`src/rtl/control_unit_mc.sv`:
```
// Multicycle Moore control unit for the HRM CPU: multi-channel I/O, SET/NOP opcodes,
// bounded I/O waits with a sticky fault, and burst single-step debug.
module control_unit_mc #(
  parameter int N_IN         = 2,
  parameter int N_OUT        = 2,
  parameter int WAIT_TIMEOUT = 0,
  parameter int STEP_W       = 4
) (
  input  logic              clk,
  input  logic              i_rst_n,
  input  logic [7:0]        INSTR,
  input  logic [N_IN-1:0]   inEmpty,
  input  logic [N_OUT-1:0]  outFull,
  input  logic              debug,
  input  logic              nxtInstr,
  input  logic [STEP_W-1:0] step_n,
  output logic              wIR,
  output logic              wR,
  output logic              srcA,
  output logic              wM,
  output logic              wAR,
  output logic              wPC,
  output logic              ijump,
  output logic              branch,
  output logic              rst,
  output logic              halt,
  output logic [1:0]        muxR,
  output logic [2:0]        aluCtl,
  output logic [N_IN-1:0]   rIn,
  output logic [N_OUT-1:0]  wO,
  output logic              fault,
  output logic [4:0]        state_o
);

  localparam int CNT_W = (WAIT_TIMEOUT > 1) ? $clog2(WAIT_TIMEOUT) : 1;

  localparam logic [3:0] OP_INBOX    = 4'h0;
  localparam logic [3:0] OP_OUTBOX   = 4'h1;
  localparam logic [3:0] OP_COPYFROM = 4'h2;
  localparam logic [3:0] OP_COPYTO   = 4'h3;
  localparam logic [3:0] OP_ADD      = 4'h4;
  localparam logic [3:0] OP_SUB      = 4'h5;
  localparam logic [3:0] OP_BUMPP    = 4'h6;
  localparam logic [3:0] OP_BUMPN    = 4'h7;
  localparam logic [3:0] OP_JUMP     = 4'h8;
  localparam logic [3:0] OP_JUMPZ    = 4'h9;
  localparam logic [3:0] OP_JUMPN    = 4'hA;
  localparam logic [3:0] OP_NOP0     = 4'hB;
  localparam logic [3:0] OP_NOP1     = 4'hC;
  localparam logic [3:0] OP_NOP2     = 4'hD;
  localparam logic [3:0] OP_SET      = 4'hE;
  localparam logic [3:0] OP_HALT     = 4'hF;

  typedef enum logic [4:0] {
    S_RESET, S_FETCH_I, S_WAIT_KEY, S_LOAD_IR, S_DECODE,
    S_WAIT_INBOX, S_WAIT_OUTBOX, S_INBOX1, S_INBOX2, S_OUTBOX,
    S_INCPC2, S_FETCH_O, S_JUMP, S_JUMPZ, S_JUMPN, S_SET,
    S_LOAD_AR, S_READMEM2, S_LOAD_AR2, S_READMEM,
    S_COPYFROM, S_ADD, S_SUB, S_BUMPP, S_BUMPN, S_COPYTO,
    S_INC_PC, S_HALT, S_FAULT
  } state_t;

  state_t              state;
  logic [STEP_W-1:0]   burst;
  logic [CNT_W-1:0]    wait_cnt;
  logic                fault_q;

  logic [3:0] opcode;
  logic       ind;
  logic [2:0] ch;
  logic [7:0] in_empty_pad;
  logic [7:0] out_full_pad;
  logic       in_ok;
  logic       out_ok;
  logic       timeout_hit;

  assign opcode = INSTR[7:4];
  assign ind    = INSTR[3];
  assign ch     = INSTR[2:0];

  // Zero-padded flag vectors let a 3-bit channel index them for any N_IN/N_OUT
  assign in_empty_pad = 8'(inEmpty);
  assign out_full_pad = 8'(outFull);
  assign in_ok        = {29'd0, ch} < 32'(N_IN);
  assign out_ok       = {29'd0, ch} < 32'(N_OUT);
  assign timeout_hit  = (WAIT_TIMEOUT != 0) && (wait_cnt == CNT_W'(WAIT_TIMEOUT - 1));

  always_ff @(posedge clk or negedge i_rst_n) begin
    if (!i_rst_n) begin
      state    <= S_RESET;
      fault_q  <= 1'b0;
      burst    <= '0;
      wait_cnt <= '0;
    end else begin
      case (state)
        S_RESET: state <= S_FETCH_I;
        S_FETCH_I: begin
          if (debug && burst == '0) begin
            state <= S_WAIT_KEY;
          end else begin
            if (debug) burst <= burst - 1'b1;
            state <= S_LOAD_IR;
          end
        end
        S_WAIT_KEY: begin
          if (nxtInstr) begin
            burst <= step_n;
            state <= S_LOAD_IR;
          end
        end
        S_LOAD_IR: state <= S_DECODE;
        S_DECODE: begin
          wait_cnt <= '0;
          case (opcode)
            OP_INBOX: begin
              if (!in_ok) begin
                state   <= S_FAULT;
                fault_q <= 1'b1;
              end else if (in_empty_pad[ch]) state <= S_WAIT_INBOX;
              else state <= S_INBOX1;
            end
            OP_OUTBOX: begin
              if (!out_ok) begin
                state   <= S_FAULT;
                fault_q <= 1'b1;
              end else if (out_full_pad[ch]) state <= S_WAIT_OUTBOX;
              else state <= S_OUTBOX;
            end
            OP_NOP0, OP_NOP1, OP_NOP2: state <= S_INC_PC;
            OP_HALT: state <= S_HALT;
            default: state <= S_INCPC2;
          endcase
        end
        // A flag clearing on the timeout cycle takes priority over the fault
        S_WAIT_INBOX: begin
          wait_cnt <= wait_cnt + 1'b1;
          if (!in_empty_pad[ch]) state <= S_INBOX1;
          else if (timeout_hit) begin
            state   <= S_FAULT;
            fault_q <= 1'b1;
          end
        end
        S_WAIT_OUTBOX: begin
          wait_cnt <= wait_cnt + 1'b1;
          if (!out_full_pad[ch]) state <= S_OUTBOX;
          else if (timeout_hit) begin
            state   <= S_FAULT;
            fault_q <= 1'b1;
          end
        end
        S_INBOX1: state <= S_INBOX2;
        S_INBOX2: state <= S_INC_PC;
        S_OUTBOX: state <= S_INC_PC;
        S_INCPC2: state <= S_FETCH_O;
        S_FETCH_O: begin
          case (opcode)
            OP_JUMP:  state <= S_JUMP;
            OP_JUMPZ: state <= S_JUMPZ;
            OP_JUMPN: state <= S_JUMPN;
            OP_SET:   state <= S_SET;
            default:  state <= S_LOAD_AR;
          endcase
        end
        S_JUMP, S_JUMPZ, S_JUMPN: state <= S_FETCH_I;
        S_SET: state <= S_INC_PC;
        S_LOAD_AR: begin
          if (opcode == OP_COPYTO && !ind) state <= S_COPYTO;
          else if (ind) state <= S_READMEM2;
          else state <= S_READMEM;
        end
        S_READMEM2: state <= S_LOAD_AR2;
        S_LOAD_AR2: state <= (opcode == OP_COPYTO) ? S_COPYTO : S_READMEM;
        S_READMEM: begin
          case (opcode)
            OP_COPYFROM: state <= S_COPYFROM;
            OP_ADD:      state <= S_ADD;
            OP_SUB:      state <= S_SUB;
            OP_BUMPP:    state <= S_BUMPP;
            OP_BUMPN:    state <= S_BUMPN;
            default: begin
              state   <= S_FAULT;
              fault_q <= 1'b1;
            end
          endcase
        end
        S_BUMPP, S_BUMPN: state <= S_COPYTO;
        S_COPYTO, S_ADD, S_SUB, S_COPYFROM: state <= S_INC_PC;
        S_INC_PC: state <= S_FETCH_I;
        S_HALT: state <= S_HALT;
        S_FAULT: begin
          state   <= S_FAULT;
          fault_q <= 1'b1;
        end
        default: begin
          state   <= S_FAULT;
          fault_q <= 1'b1;
        end
      endcase
      if (!debug) burst <= '0;
    end
  end

  always_comb begin
    wIR    = 1'b0;
    wR     = 1'b0;
    srcA   = 1'b0;
    wM     = 1'b0;
    wAR    = 1'b0;
    wPC    = 1'b0;
    ijump  = 1'b0;
    branch = 1'b0;
    rst    = 1'b0;
    halt   = 1'b0;
    muxR   = 2'b00;
    aluCtl = 3'b000;
    case (state)
      S_RESET:    rst = 1'b1;
      S_LOAD_IR:  wIR = 1'b1;
      S_INBOX2:   wR  = 1'b1;
      S_INCPC2:   wPC = 1'b1;
      S_INC_PC:   wPC = 1'b1;
      S_JUMP: begin
        branch = 1'b1;
        ijump  = 1'b1;
        wPC    = 1'b1;
      end
      S_JUMPZ: begin
        branch = 1'b1;
        wPC    = 1'b1;
      end
      S_JUMPN: begin
        branch = 1'b1;
        aluCtl = 3'b100;
        wPC    = 1'b1;
      end
      S_SET: begin
        muxR = 2'b10;
        wR   = 1'b1;
      end
      S_LOAD_AR:  wAR = 1'b1;
      S_LOAD_AR2: begin
        srcA = 1'b1;
        wAR  = 1'b1;
      end
      S_COPYFROM: begin
        muxR = 2'b01;
        wR   = 1'b1;
      end
      S_ADD: begin
        muxR = 2'b11;
        wR   = 1'b1;
      end
      S_SUB: begin
        muxR   = 2'b11;
        aluCtl = 3'b001;
        wR     = 1'b1;
      end
      S_BUMPP: begin
        muxR   = 2'b11;
        aluCtl = 3'b010;
        wR     = 1'b1;
      end
      S_BUMPN: begin
        muxR   = 2'b11;
        aluCtl = 3'b011;
        wR     = 1'b1;
      end
      S_COPYTO:        wM   = 1'b1;
      S_HALT, S_FAULT: halt = 1'b1;
      default: ;
    endcase
  end

  always_comb begin
    rIn = '0;
    wO  = '0;
    for (int i = 0; i < N_IN; i++)  rIn[i] = (state == S_INBOX1) && (ch == 3'(i));
    for (int i = 0; i < N_OUT; i++) wO[i]  = (state == S_OUTBOX) && (ch == 3'(i));
  end

  assign fault   = fault_q;
  assign state_o = state;

endmodule

```
`config.mk`:
```
export PLATFORM = ihp-sg13g2
export DESIGN_NAME = control_unit_mc
export DESIGN_NICKNAME = d
export VERILOG_FILES = /design/src/rtl/control_unit_mc.sv
export SDC_FILE = /design/constraint.sdc
export NUM_CORES = 1
export LEC_CHECK = 0
export BUFFER_PORTS_ARGS = -buffer_cell sg13g2_buf_2
export CORE_MARGIN = 20
export CORE_UTILIZATION = 50
export DETAILED_ROUTE_END_ITERATION = 10
export PLACE_DENSITY = 0.8
export SYNTH_ARGS = -nofsm -noshare
export SYNTH_HDL_FRONTEND = slang
export SYNTH_SLANG_ARGS = --single-unit
```
`constraint.sdc`:
```
create_clock -name clk -period 1.4 [get_ports clk]
set_input_delay 0.28 -clock clk [delete_from_list [all_inputs] [get_ports clk]]
set_output_delay 0.28 -clock clk [all_outputs]
set_load 0.01 [all_outputs]
```
---- Word-level counts from Yosys, hierarchy flattened ----
Cells that the tools add are included.
storage, ports and cells
  output and inout port bits .............. 25
  register bits after elaboration ......... 10
  input port bits ......................... 20
  word-level logic and storage cells ...... 126
cells by class
  add/subtract/negate cells ............... 1
  mux-type cells .......................... 39
  equality and inequality tests ........... 53
  reductions and logical operators ........ 27
  bitwise operators ....................... 1
  magnitude comparators ................... 2
operators with widths
  operator              count
  $pmux W5 S17          1
  $eq A5 B5 Y1 const B  13
  $eq A5 B4 Y1 const B  8
  $pmux W5 S4           2
  $eq A4 B4 Y1 const B  8
  $reduce_or A26 Y1     1
  $mux W5               5
  $mux W4               6
  $eq A5 B3 Y1 const B  4
  $pmux W4 S5           1
  $eq A4 B3 Y1 const B  4
  $mux W1               16
  $reduce_or A5 Y1      3
  $reduce_or A7 Y1      2
  $ne A2 B2 Y1 const B  6
  $pmux W3 S4           1
  $eq A5 B2 Y1 const B  2
  $eq A4 B2 Y1 const B  2
  $logic_not A4 Y1      2
  $pmux W4 S2           1
  $reduce_or A2 Y1      4
  $bmux W1 S3           2
  $logic_and A1 B1 Y1   6
  $ne A3 B3 Y1 const B  2
  other kinds (18)      21

---- Depth between registers and ports, before layout ----
  depth in word-level cells ............... 6
  mapped depth ............................ 7

---- Worst setup path after synthesis ----
No wires, ideal clock.
  path kind ............................... register to output
  start point ............................. reg state[2] (netlist: state_o[2])
  end point ............................... out wO[0]
  buffers on the path ..................... 3
  stages on the path, launching flop included .. 6
  path slack .............................. 0.142 ns
  arrival time ............................ 0.978 ns
  cells stage by stage .................... dfrbpq_1 buf_2 buf_1 buf_1 nor4_1 nor2b_1
between the ends
  word-level cells in the longest chain between the ends .. 2
ends and longest elaborated chain
  what                      RTL line  RTL
  start: declaration        63        state_t state;
  start signal: assignment  90        state <= S_RESET;
  start signal: assignment  96        S_RESET: state <= S_FETCH_I;
  start signal: assignment  99        state <= S_WAIT_KEY;
  $eq A5 B4 Y1              278       for (int i = 0; i < N_OUT; i++) wO[i] = (state == S_OUTBOX) && (ch == 3'(i));
  $logic_and A1 B1 Y1       278
  end: declaration          30        output logic [N_OUT-1:0] wO,
Every way passes these cells.

---- Worst setup path in the final report ----
  start point ............................. reg state[3] (netlist: state_o[3])
  end point ............................... out wIR
between the ends
  word-level cells in the longest chain between the ends .. 2
ends and longest elaborated chain
  what              RTL line  RTL
  $eq A5 B2 Y1      216       case (state)
  $mux W1           216
  end: declaration  17        output logic wIR,
Every way passes these cells.

==> impl_metrics.ini <==
[status]
status = completed

[global_routing]
grt_pass1_wl_mm = 10.6
track_usage_pct = 7.51
grt_pass1_vias = 1800
grt_start_max_net_pins = 9
antenna_found_initial = 0
grt-ovfl-total = 0

[synth]
ys_warn_count = 1
synth_xor_area_share_pct = 0
syn_inst = 220
syn_area_um2 = 2500
seq_area_frac_synth_pct = 19.6
synthMuxAreaShare_pct = 5.81
synth_comb_area_leader = simple AND/OR/NAND/NOR gates
synth_nets = 240
netlist_top_cells_area = dfrbpq_1, o21ai_1, mux2_1
syn_area_per_cell_um2 = 11.4
synth-compound-area-share_pct = 20.9
yosysTopAreaCell = dfrbpq_1
ys_ff_latch = 10
ys_types = 27
synth-simple-area-share_pct = 45.8
synth.top_cell.area_share_pct = 19.6

[finish]
multi_input_area_um2 = 1840
finalNetCount = 305
syn_to_final_growth_pct = 23.5
drive_gt1_share_pct = 23.0
regArea_um2 = 499
diodes = 0
fillCellCount = 244
final_area_um2 = 3080

[clocking]
cts.path.max_buffers = 2
clk_pin_slew_ps = 40
clock_sinks = 10
tritoncts = done
insertion_delay_ps = 170
cts_buffers = 3
clockRootBuffer = buf_4
htreeDepth = 1
hold_buffers = 0

[route]
vias = 1775
drc = 0
drt_iter0_markers = 181
wirelength_mm = 6.54
postRouteAntennaNets = 0
firstDrtPassIters = 4
vias_per_cell = 6.27
wl_per_cell_um = 23.1

[sta]
grt_setup_unrepaired = yes
worst_pin_slew_ps = 244
final.setup.tns_ps = 0
final_max_slew_viol_count = 0
setup_slack_ps = 58.0
final_hold_viol_count = 0
relSlewSlack_pct = 90.3
drv_fanout = 0
post-route-min-period_ps = 1340
whs_ps = 286
setup_viol = 0
skew_ps = 4.37
max_freq_mhz = 745
fin_crit_sh_pct = 95.9

[worst_setup_path]
reg2reg_slack_ps = 130
start_kind = register
r2r_cells = 6
path_max_fanout = 7
worstPathRequired_ps = 1120
r2r_end = burst[0]
r2r-start = state_o[3]
crit_type = reg -> out
crit_arrival_ps = 1060
end_kind = output pin

[place]
dpl-instance-area_um2 = 2980
gp_congestion = 0.551
dp_slack_ps = 143
port-buffer-count = 44
place_hpwl_mm = 5.37

[floorplanning]
tap_cells = 0
boundaryPins = 45
die_h_um = 111
initial_utilization_pct = 55.5
dieArea_um2 = 12300
die_w_um = 111
num_rows = 17
core_area_um2 = 4500

[power_and_ir_drop]
power_density_nw_per_um2 = 744
ir_drop_mv = 9.30
finalPower_mw = 2.29
power.leakage_nw = 104

[min_path]
hp-class = in -> async

[run]
max-cap-violations = 0
==> metrics by stage <==
step	instances	utilization [%]
finish	283	68.5
CTS	282	67.3
global route	283	68.5
floorplan	220	-
detailed placement	279	66.2
global placement	279	66.2
==> logic make-up (layout without fill, tap and decap cells) <==
family          count (synthesis)  after routing
mux                             8              8
buf+inv                        26             89
compound gates                 50             50
simple gates                  126            126
flops                          10             10
==> repair_timing <==
action | CTS | global route
setup buffers | 0 | 1
pin swaps | 0 | 2
setup endpoints to repair | 2 | 9
gates resized for setup | 4 | 12
==> synthesized netlist by cell type <==
cell      number
nor2_1        18
o21ai_1       18
nand2_1       17
nand2b_1      14
nor2b_1       14
nand3_1       13
a21oi_1       12
nor3_1        12
buf_1         11
inv_1         11
dfrbpq_1      10
a22oi_1        9
and2_1         9
mux2_1         8
a221oi_1       7
nor4_1         7
or2_1          7
nand3b_1       5
a21o_1         4
and3_1         4
buf_2          2
nand4_1        2
or3_1          2
buf_4          1
buf_8          1
nand2_2        1
nor3_2         1
==> where the power goes <==
part	switching (mW)	internal (mW)	total, mW
logic	0.867	0.668	1.53
clock network	0.0605	0.0785	0.139
registers	0.0898	0.531	0.621
total	1.02	1.28	2.29
==> critical path, cell delays in order, from the launching register on <==
cell and delay [ps]:
dfrbpq_2 210, buf_1 130, nor3_2 220, buf_1 160, and2_1 100, buf_2 80
==> worst max path at each step <==
stage / slack, ps / end / cells after the start / start
after CTS: 2 / muxR[1] / 7 / state_o[3]
after global routing: -1 / muxR[1] / 7 / state_o[1]
after floorplan: 140 / wO[0] / 5 / state_o[2]
after global placement: 160 / muxR[1] / 7 / state_o[4]
after detailed placement: 140 / muxR[1] / 7 / state_o[1]
final: 60 / wIR / 5 / state_o[3]
==> layer usage <==
layer   vias up  track usage [%]  wire (um)  part of all wire [%]
Metal4        2            0.157        319                   4.9
Metal5        -                0         23                  0.35
Metal1      913                -          -                     -
Metal3       58             12.9       3180                    49
Metal2      802             17.6       3020                    46
==> cell type report <==
cell class	count	share of cell area [%]
inverters	11	1.94
clock buffers	3	1.41
multi-input cells	184	59.8
repair buffers	75	20.7
flip-flops and latches	10	16.2
==> state kept, by name, indices dropped and copies added (netlist names) <==
name     flops
burst        4
fault        1
state_o      5
==> placed cells by master (no fill, tap or decap) <==
cell type,n
dfrbpq_2,5
or2_1,7
nor3_2,1
a21oi_1,12
and2_1,9
inv_1,11
nor4_2,1
nand4_1,2
a21o_1,4
or3_1,2
nor2_2,1
buf_4,4
nand3_1,13
o21ai_1,18
and3_1,4
nor2b_1,11
nand3b_1,5
mux2_1,8
nor4_1,6
nor3_1,12
nand2b_1,13
dfrbpq_1,5
nand2_2,1
nor2_1,17
nand2b_2,1
buf_1,26
nor2b_2,3
a221oi_1,7
buf_2,48
nand2_1,17
a22oi_1,9
No activity file was read; power rests on OpenSTA's default activity.
